<file path="src/rtl/alu_cmd_sequencer.sv">
// alu_cmd_sequencer: front end for the 32-bit combinational ALU.
// Buffers tagged commands in a small FIFO. Drives registered operands into the ALU.
// Captures the ALU result and returns it as a tagged valid/ready response.
module alu_cmd_sequencer #(
   parameter int unsigned FIFO_DEPTH = 4,
   parameter int unsigned TAG_W      = 4,
   parameter int unsigned CNT_W      = 16
) (
   input  logic              clk,
   input  logic              reset,
   input  logic              in_cmd_valid,
   output logic              out_cmd_ready,
   input  logic [3:0]        in_cmd_op,
   input  logic [31:0]       in_cmd_a,
   input  logic [31:0]       in_cmd_b,
   input  logic [TAG_W-1:0]  in_cmd_tag,
   output logic [3:0]        out_alu_operation,
   output logic [31:0]       out_alu_A,
   output logic [31:0]       out_alu_B,
   input  logic [31:0]       in_alu_result,
   input  logic              in_alu_zero,
   output logic              out_rsp_valid,
   input  logic              in_rsp_ready,
   output logic [31:0]       out_rsp_result,
   output logic              out_rsp_zero,
   output logic              out_rsp_illegal,
   output logic [TAG_W-1:0]  out_rsp_tag,
   output logic              out_busy,
   output logic [CNT_W-1:0]  out_done_count
);

   localparam int unsigned AW = (FIFO_DEPTH > 1) ? $clog2(FIFO_DEPTH) : 1;
   localparam logic [AW:0] C_DEPTH = (AW+1)'(FIFO_DEPTH);

   typedef enum logic [1:0] {S_IDLE, S_EXEC, S_RESP} state_t;

   // command FIFO storage and pointers
   logic [3:0]       r_mem_op  [FIFO_DEPTH];
   logic [31:0]      r_mem_a   [FIFO_DEPTH];
   logic [31:0]      r_mem_b   [FIFO_DEPTH];
   logic [TAG_W-1:0] r_mem_tag [FIFO_DEPTH];
   logic [AW-1:0]    r_wr_ptr;
   logic [AW-1:0]    r_rd_ptr;
   logic [AW:0]      r_count;

   // FSM and operand/response registers
   state_t           r_state;
   logic [3:0]       r_alu_op;
   logic [31:0]      r_alu_a;
   logic [31:0]      r_alu_b;
   logic [TAG_W-1:0] r_op_tag;
   logic             r_op_illegal;
   logic             r_rsp_valid;
   logic [31:0]      r_rsp_result;
   logic             r_rsp_zero;
   logic             r_rsp_illegal;
   logic [TAG_W-1:0] r_rsp_tag;
   logic [CNT_W-1:0] r_done_count;

   logic             w_full;
   logic             w_empty;
   logic             w_push;
   logic             w_hs;
   logic             w_pop;
   logic [3:0]       w_head_op;
   logic [31:0]      w_head_a;
   logic [31:0]      w_head_b;
   logic [TAG_W-1:0] w_head_tag;
   logic             w_head_illegal;

   assign w_full  = (r_count == C_DEPTH);
   assign w_empty = (r_count == '0);
   assign w_push  = in_cmd_valid && !w_full;
   assign w_hs    = r_rsp_valid && in_rsp_ready;
   // IDLE pops only stored entries; a handshake may also take a command arriving this cycle
   assign w_pop   = ((r_state == S_IDLE) && !w_empty) ||
                    (w_hs && (!w_empty || w_push));

   // head of queue; when empty, a same-cycle push is forwarded straight to the operands
   always_comb begin
      w_head_op  = r_mem_op[r_rd_ptr];
      w_head_a   = r_mem_a[r_rd_ptr];
      w_head_b   = r_mem_b[r_rd_ptr];
      w_head_tag = r_mem_tag[r_rd_ptr];
      if (w_empty) begin
         w_head_op  = in_cmd_op;
         w_head_a   = in_cmd_a;
         w_head_b   = in_cmd_b;
         w_head_tag = in_cmd_tag;
      end
   end

   // legal-opcode decode of the head entry
   always_comb begin
      case (w_head_op)
         4'b0001, 4'b0010, 4'b0011,
         4'b0100, 4'b0111, 4'b1000: w_head_illegal = 1'b0;
         default:                   w_head_illegal = 1'b1;
      endcase
   end

   // FIFO storage write (no reset needed on the data array)
   always_ff @(posedge clk) begin
      if (w_push) begin
         r_mem_op[r_wr_ptr]  <= in_cmd_op;
         r_mem_a[r_wr_ptr]   <= in_cmd_a;
         r_mem_b[r_wr_ptr]   <= in_cmd_b;
         r_mem_tag[r_wr_ptr] <= in_cmd_tag;
      end
   end

   // FIFO pointers and occupancy
   always_ff @(posedge clk) begin
      if (reset) begin
         r_wr_ptr <= '0;
         r_rd_ptr <= '0;
         r_count  <= '0;
      end else begin
         if (w_push) r_wr_ptr <= r_wr_ptr + 1'b1;
         if (w_pop)  r_rd_ptr <= r_rd_ptr + 1'b1;
         case ({w_push, w_pop})
            2'b10:   r_count <= r_count + 1'b1;
            2'b01:   r_count <= r_count - 1'b1;
            default: r_count <= r_count;
         endcase
      end
   end

   // sequencing FSM: issue to ALU, capture result, hold response until accepted
   always_ff @(posedge clk) begin
      if (reset) begin
         r_state       <= S_IDLE;
         r_alu_op      <= '0;
         r_alu_a       <= '0;
         r_alu_b       <= '0;
         r_op_tag      <= '0;
         r_op_illegal  <= 1'b0;
         r_rsp_valid   <= 1'b0;
         r_rsp_result  <= '0;
         r_rsp_zero    <= 1'b0;
         r_rsp_illegal <= 1'b0;
         r_rsp_tag     <= '0;
         r_done_count  <= '0;
      end else begin
         if (w_pop) begin
            r_alu_op     <= w_head_op;
            r_alu_a      <= w_head_a;
            r_alu_b      <= w_head_b;
            r_op_tag     <= w_head_tag;
            r_op_illegal <= w_head_illegal;
         end
         case (r_state)
            S_IDLE: begin
               if (w_pop) r_state <= S_EXEC;
            end
            S_EXEC: begin
               r_rsp_result  <= in_alu_result;
               r_rsp_zero    <= in_alu_zero;
               r_rsp_illegal <= r_op_illegal;
               r_rsp_tag     <= r_op_tag;
               r_rsp_valid   <= 1'b1;
               r_state       <= S_RESP;
            end
            S_RESP: begin
               if (w_hs) begin
                  r_rsp_valid  <= 1'b0;
                  r_done_count <= r_done_count + 1'b1;
                  r_state      <= w_pop ? S_EXEC : S_IDLE;
               end
            end
            default: r_state <= S_IDLE;
         endcase
      end
   end

   assign out_cmd_ready     = !w_full;
   assign out_alu_operation = r_alu_op;
   assign out_alu_A         = r_alu_a;
   assign out_alu_B         = r_alu_b;
   assign out_rsp_valid     = r_rsp_valid;
   assign out_rsp_result    = r_rsp_result;
   assign out_rsp_zero      = r_rsp_zero;
   assign out_rsp_illegal   = r_rsp_illegal;
   assign out_rsp_tag       = r_rsp_tag;
   assign out_busy          = (r_state != S_IDLE) || !w_empty;
   assign out_done_count    = r_done_count;

endmodule

</file>
<file path="config.mk">
export PLATFORM = asap7
export DESIGN_NAME = alu_cmd_sequencer
export DESIGN_NICKNAME = d
export VERILOG_FILES = /design/src/rtl/alu_cmd_sequencer.sv
export SDC_FILE = /design/constraint.sdc
export NUM_CORES = 1
export LEC_CHECK = 0
export BUFFER_PORTS_ARGS = -buffer_cell BUFx4_ASAP7_75t_R
export CORE_MARGIN = 1
export CORE_UTILIZATION = 37
export CORNER = TC
export DETAILED_ROUTE_END_ITERATION = 12
export GPL_TIMING_DRIVEN = 0
export PLACE_DENSITY = 0.64
export SYNTH_ARGS = -nofsm -noshare
export SYNTH_HDL_FRONTEND = slang
export SYNTH_SLANG_ARGS = --single-unit
</file>
<file path="constraint.sdc">
# times in ps, capacitances in fF
create_clock -name clk -period 290 [get_ports clk]
set_clock_uncertainty 10 [all_clocks]
set_input_delay 14.5 -clock clk [delete_from_list [all_inputs] [get_ports clk]]
set_output_delay 14.5 -clock clk [all_outputs]
set_load 1 [all_outputs]
</file>
==> flow_metrics.env, run 1 <==
export IMPL_ff2ff_setup_slack_ps=-35
export IMPL_worst_pin_slew_ps=163
export IMPL_seqPwrFrac=0.349
export IMPL_critPathKind="flop to flop"
export IMPL_insertion_delay_ps=101
export IMPL_die_area_sq_um=869
export IMPL_drc=0
export IMPL_maxSlewViolCount=0
export IMPL_p_leak_nw=374
export IMPL_status="finished, violations left"
export IMPL_clk_pin_slew_worst_paths_ps=18
export IMPL_synth_top_cells_by_count="427 x DFFHQNx1, 385 x AO21x1, 278 x INVx1, 253 x OA211x2, 218 x NOR2x1"
export IMPL_die_h_microns=29.5
export IMPL_place_gp_congestion=0.584
export IMPL_routed_via_count=23500
export IMPL_synthMostInstantiatedCell="DFFHQNx1"
export IMPL_clockBufferDepth=3
export IMPL_yosys_register_bits=427
export IMPL_wl_per_cell_microns=2.46
export IMPL_cts_buffers=25
export IMPL_clock_sinks=427
export IMPL_rsz0062_at_grt="yes"
export IMPL_final_nets=3112
export IMPL_grt_first_pass_wirelength_microns=11900
export IMPL_hold_violations=0
export IMPL_layout_drive_gt1_share=0.455
export IMPL_reg2reg_depth=10
export IMPL_power_density_mw_per_mm2=23900
export IMPL_cpPeakStageDelay_ps=69
export IMPL_cp_required_ps=363
export IMPL_p_sw_frac=0.324
export IMPL_crit_fanout=7
export IMPL_finalCritPeriodShare=1.12
export IMPL_cp_slowest_cell="DFFHQNx2"
export IMPL_synthesis_area_sq_um=279
export IMPL_holdWs_ps=6.88
export IMPL_drtIter0Drc=597
export IMPL_crit_path_end_kind="flop"
export IMPL_synth_top_area_frac=0.446
export IMPL_whs_endpoint="out_rsp_valid"
export IMPL_fin_cells=3275
export IMPL_hold_path_depth=7
export IMPL_cts_max_level=1
export IMPL_first_pass_iters=4
export IMPL_ant_nets=0
export IMPL_place_inst=2712
export IMPL_cts_root_buffer="BUFx8"
export IMPL_async_reset_ff_frac=0
export IMPL_initial_core_util=0.374
export IMPL_pwr_share_comb=0.499
export IMPL_ios=234
export IMPL_reg2reg_to="r_mem_b[0][7]"
export IMPL_finalWirelength_microns=8060
export IMPL_yosysTopAreaCell="DFFHQNx1"
export IMPL_ys_flop_type="DFFHQNx1"
export IMPL_holdCritPathClass="input pin to flop"
export IMPL_post_route_util=0.505
export IMPL_grt_max_degree=24
export IMPL_viasPerCell=7.16
export IMPL_dpl_hpwl_microns=5210
export IMPL_yosysWarningCount=1
export IMPL_crit_top_cell="BUFx12f"
export IMPL_finalPower_w=0.00905
export IMPL_diodes=0
export IMPL_setup_worst_path_start_class="flop"
export IMPL_setup_viol=377
export IMPL_syn_avg_cell_area_sq_um=0.125
export IMPL_cp_cell_sequence="BUFx3 > NAND2x2 > OR2x6 > AND2x4 > BUFx12f > AND3x4 > BUFx12f > BUFx12f > BUFx4f > AO21x1"
export IMPL_grt_pass1_vias=21800
export IMPL_p_sw_w=0.00293
export IMPL_relSlewSlack=0.489
export IMPL_wl_m2_microns=3060
export IMPL_port_buffers=232
export IMPL_violations="negative setup slack"
export IMPL_dr_wl_m4_microns=719
export IMPL_regToRegStartpoint="r_count[1]"
export IMPL_dieWidth_microns=29.5
export IMPL_nFillCells=3643
export IMPL_synth_area_top_cells="DFFHQNx1 45%, AO21x1 12%, OA211x2 11%"
export IMPL_overflow=0
export IMPL_area_growth_pct=35.2
export IMPL_cts_tree="done"
export IMPL_wl_m3_microns=4030
export IMPL_maxCapViolations=0
export IMPL_core_area_sq_um=748
export IMPL_netlist_instances=2227
export IMPL_row_count=101
export IMPL_grt_use_total=0.107
export IMPL_p_clk_frac=0.152
export IMPL_fin_ws_ps=-34.9
export IMPL_p_int_w=0.00612
export IMPL_min_period_ps=325
export IMPL_worstPathArrival_ps=398
export IMPL_fmax_mhz=3080
export IMPL_synth_distinct_cells=33
export IMPL_ys_seq_area_frac=0.446
export IMPL_hold_start="in_rsp_ready"
export IMPL_vdd_drop_max_mv=12.5
export IMPL_synth_nets=2336
[layer usage]
layer,global-route usage,part of all wire,vias up
M3,0.231,0.50,1446
M5,0.0187,0.031,0
M7,0,0,-
M4,0.0214,0.089,232
M1,-,-,8980
M6,0,0,0
M2,0.246,0.38,12800
[kinds of logic after synthesis]
| family | after synthesis | synth area share |
|---|---|---|
| AO/OA/AOI/OAI | 670 | 0.241 |
| XOR/XNOR | 8 | 0.00470 |
| buffers and inverters | 465 | 0.0966 |
| flip-flops | 427 | 0.446 |
| AND/OR/NAND/NOR | 657 | 0.212 |
[layout by cell type (no fill, tap or decap), types with 4 or more instances in the layout]
master / n
DFFHQNx1: 426
AND4x1: 72
AND3x1: 19
OR4x1: 7
AO21x1: 385
AO21x2: 10
OR3x1: 73
BUFx6f: 69
NOR2x1: 211
BUFx16f: 22
BUFx10: 4
BUFx4: 233
BUFx4f: 20
OA21x2: 7
OR2x2: 78
XNOR2x2: 6
OAI21x1: 5
OA211x2: 253
INVx1: 276
NOR2x2: 7
AND2x2: 10
BUFx3: 53
BUFx2: 502
BUFx12f: 67
NAND2x1: 166
[power by group through the flow]
stage / registers, W / logic (W) / clock network [W]
finish: 0.00315 / 0.00451 / 0.00138
global route: 0.00318 / 0.00469 / 0.00143
CTS: 0.00316 / 0.00445 / 0.00138
detailed placement: 0.00322 / 0.00359 / 0
global placement: 0.00321 / 0.00355 / 0
floorplan: 0.00319 / 0.00285 / 0
[through the flow]
| step | setup TNS (ps) | area [sq um] | setup WS, ps |
|---|---|---|---|
| floorplan | -746 | 280 | -10.3 |
| global placement | -11697 | 311 | -74.8 |
| detailed placement | -12770 | 311 | -80.6 |
| CTS | -6963 | 372 | -33.5 |
| global route | -10991 | 378 | -41.3 |
| finish | -8090 | 378 | -34.9 |
[worst max-delay path by stage]
stage | startpoint | endpoint
floorplan | r_count[1] | r_mem_a[0][0]
global placement | r_count[1] | r_op_tag[2]
detailed placement | r_count[1] | r_op_tag[1]
CTS | r_count[1] | r_mem_a[0][31]
global route | r_count[1] | r_mem_op[0][3]
finish | r_count[1] | r_mem_b[0][7]
[worst max-delay path: cells and delay by family, from the launching register on]
kind                   cells  cell delay (ps)
AND/OR/NAND/NOR            4               84
flip-flops                 1               69
AO/OA/AOI/OAI              1               20
buffers and inverters      5              113
[area by class of cell]
type | count | area (sq um) | area share
well taps | 253 | 7.38 | 0.0195
multi-input cells | 1335 | 129 | 0.341
plain buffers | 185 | 26.0 | 0.0688
clock buffers | 39 | 10.0 | 0.0266
repair buffers | 751 | 68.3 | 0.181
inverters | 278 | 12.2 | 0.0323
flip-flops and latches | 427 | 125 | 0.330
clock inverters | 7 | 0.714 | 0.00189
[sequential cells by signal, summed over array words and instances, names as in the netlist, 2 cells and up, named ones only]
signal	flops
out_rsp_tag	4
r_mem_a	128
out_rsp_result	32
r_state	2
r_wr_ptr	2
r_mem_op	16
r_count	3
out_done_count	16
r_op_tag	4
r_mem_tag	16
out_alu_A	32
out_alu_B	32
r_rd_ptr	2
out_alu_operation	4
r_mem_b	128
[repair_timing]
| action | in CTS | in global routing |
|---|---|---|
| pin swaps | 55 | 21 |
| endpoints found under the hold margin | 402 | 0 |
| hold buffers | 432 | 0 |
| gates resized for setup | 317 | 83 |
| cloned | 21 | 10 |
| setup endpoints to repair | 334 | 377 |
| setup buffers | 36 | 23 |
Note: power is estimated with default switching activity, not from simulation.
==> inputs of run 2 (changes only) <==
TNS_END_PERCENT = 20   (was unset)
==> run 2 against run 1 <==
Against the previous run: the run still ends with negative setup slack unresolved; sequential cell count is the same; via count shrank 2.0%; global-route usage shrank 0.17 points; sequential power is essentially flat; die area is the same; clock power shrank 5%; core utilization shrank 1.2 points; critical path type unchanged.
==> flow_metrics.env, run 2 (synthesis gave the netlist of run 1 again) <==
export IMPL_maxCapViolations=0
export IMPL_worst_pin_slew_ps=135
export IMPL_ant_nets=0
export IMPL_cts_max_level=1
export IMPL_layout_drive_gt1_share=0.446
export IMPL_crit_path_end_kind="flop"
export IMPL_place_gp_congestion=0.565
export IMPL_drtIter0Drc=490
export IMPL_layout_commonest_cell="BUFx2"
export IMPL_final_cell_mix="492 x BUFx2, 426 x DFFHQNx1, 385 x AO21x1"
export IMPL_rsz0062_at_grt="yes"
export IMPL_whs_endpoint="r_mem_b[0][7]"
export IMPL_grt_max_degree=26
export IMPL_dieWidth_microns=29.5
export IMPL_reg2reg_to="r_mem_a[0][24]"
export IMPL_grt_first_pass_wirelength_microns=11700
export IMPL_die_h_microns=29.5
export IMPL_dpl_hpwl_microns=5270
export IMPL_grt_use_total=0.105
export IMPL_power_density_mw_per_mm2=23700
export IMPL_drc=0
export IMPL_die_area_sq_um=869
export IMPL_regToRegStartpoint="r_count[1]"
export IMPL_maxSlewViolCount=0
export IMPL_hold_path_depth=6
export IMPL_initial_core_util=0.374
export IMPL_ios=234
export IMPL_post_route_util=0.493
export IMPL_cts_tree="done"
export IMPL_area_growth_pct=32.0
export IMPL_first_pass_iters=6
export IMPL_fmax_mhz=3090
export IMPL_cts_root_buffer="BUFx8"
export IMPL_finalCritPeriodShare=1.12
export IMPL_worstPathArrival_ps=396
export IMPL_routed_via_count=23000
export IMPL_hold_start="in_cmd_b[7]"
export IMPL_wl_per_cell_microns=2.42
export IMPL_setup_worst_path_start_class="flop"
export IMPL_vdd_drop_max_mv=10.5
export IMPL_violations="negative setup slack"
export IMPL_hold_violations=0
export IMPL_place_inst=2712
export IMPL_holdCritPathClass="input pin to flop"
export IMPL_clock_sinks=427
export IMPL_port_buffers=232
export IMPL_grt_pass1_vias=21500
export IMPL_fin_cells=3242
export IMPL_finalWirelength_microns=7850
export IMPL_insertion_delay_ps=97
export IMPL_overflow=0
export IMPL_fin_ws_ps=-34.1
export IMPL_min_period_ps=324
export IMPL_final_nets=3080
export IMPL_setup_viol=356
export IMPL_reg_largest_list="r_mem_a: 128 flops, r_mem_b: 128 flops"
export IMPL_crit_fanout=7
export IMPL_clockBufferDepth=3
export IMPL_clk_pin_slew_worst_paths_ps=20
export IMPL_critPathKind="flop to flop"
export IMPL_cts_buffers=24
export IMPL_diodes=0
export IMPL_p_leak_nw=355
export IMPL_ff2ff_setup_slack_ps=-34
export IMPL_core_area_sq_um=748
export IMPL_status="finished, violations left"
export IMPL_viasPerCell=7.09
export IMPL_cp_required_ps=361
export IMPL_reg2reg_depth=10
export IMPL_relSlewSlack=0.579
export IMPL_row_count=101
run 2: changes by cell type in the layout (fill, tap and decap cells not counted), sizes merged:
| cell | delta |
|---|---|
| INV | +4 |
| BUF | -37 |
run 2: metrics by stage:
step | hold WS (ps) | TNS [ps] | worst slack, ps | total power [W] | area, sq um
5_1_grt | 6.12 | -9021 | -42.6 | 0.00901 | 369
3_3_place_gp | 31.7 | -13028 | -83.9 | 0.00677 | 311
4_1_cts | -62.8 | -5541 | -33.7 | 0.00862 | 363
3_5_place_dp | 32.2 | -13567 | -84.9 | 0.00680 | 311
2_1_floorplan | -0.791 | -1449 | -10.3 | 0.00604 | 280
6_report | 8.51 | -6775 | -34.1 | 0.00874 | 369
run 2: repair_timing:
item	CTS	global route
cloned	8	4
hold endpoints to repair	402	5
setup buffers	23	20
resized for setup	261	55
pin swaps	24	31
setup endpoints to repair	345	374
hold buffers	428	4
run 2: layer usage:
metal | wire, microns | up-vias | track usage | part of all wire
M6 | 0 | 2 | 0.0000709 | 0
M7 | 4 | - | 0.000514 | 0.00051
M3 | 3820 | 1394 | 0.220 | 0.49
M4 | 715 | 228 | 0.0217 | 0.091
M2 | 3050 | 12500 | 0.246 | 0.39
M1 | - | 8916 | - | -
M5 | 259 | 2 | 0.0234 | 0.033
run 2: area by class of cell:
class	count	area [sq um]
Fill cell	3706	379
Buffer	186	24.0
Tap cell	253	7.38
Timing Repair Buffer	719	62.4
Sequential cell	427	125
Multi-Input combinational cell	1335	128
Clock inverter	11	1.01
Clock buffer	33	8.97
Inverter	278	12.2
run 2: how the worst max path moves through the flow:
stage               startpoint        endpoint  slack [ps]  cells past startpoint
global route        r_count[0]        out_busy         -43                      7
global placement    r_count[1]    out_alu_B[1]         -84                      6
detailed placement  r_count[1]    out_alu_B[0]         -85                      6
floorplan           r_count[1]   r_mem_a[0][0]         -10                      9
CTS                 r_count[1]   r_mem_b[0][6]         -34                     10
finish              r_count[1]  r_mem_a[0][24]         -34                     10
run 2: power breakdown:
group,switching [W],internal [W]
Clock,0.000640,0.000669
Sequential,0.000338,0.00281
Combinational,0.00188,0.00241
run 2: critical path, cell delays in order (launching register included):
cell      delay (ps)
DFFHQNx2          70
BUFx3             27
NAND2x2           13
OR2x6             21
AND2x4            21
BUFx12f           17
AND3x4            31
BUFx12f           21
BUFx12f           25
BUFx12f           20
AO21x2            21
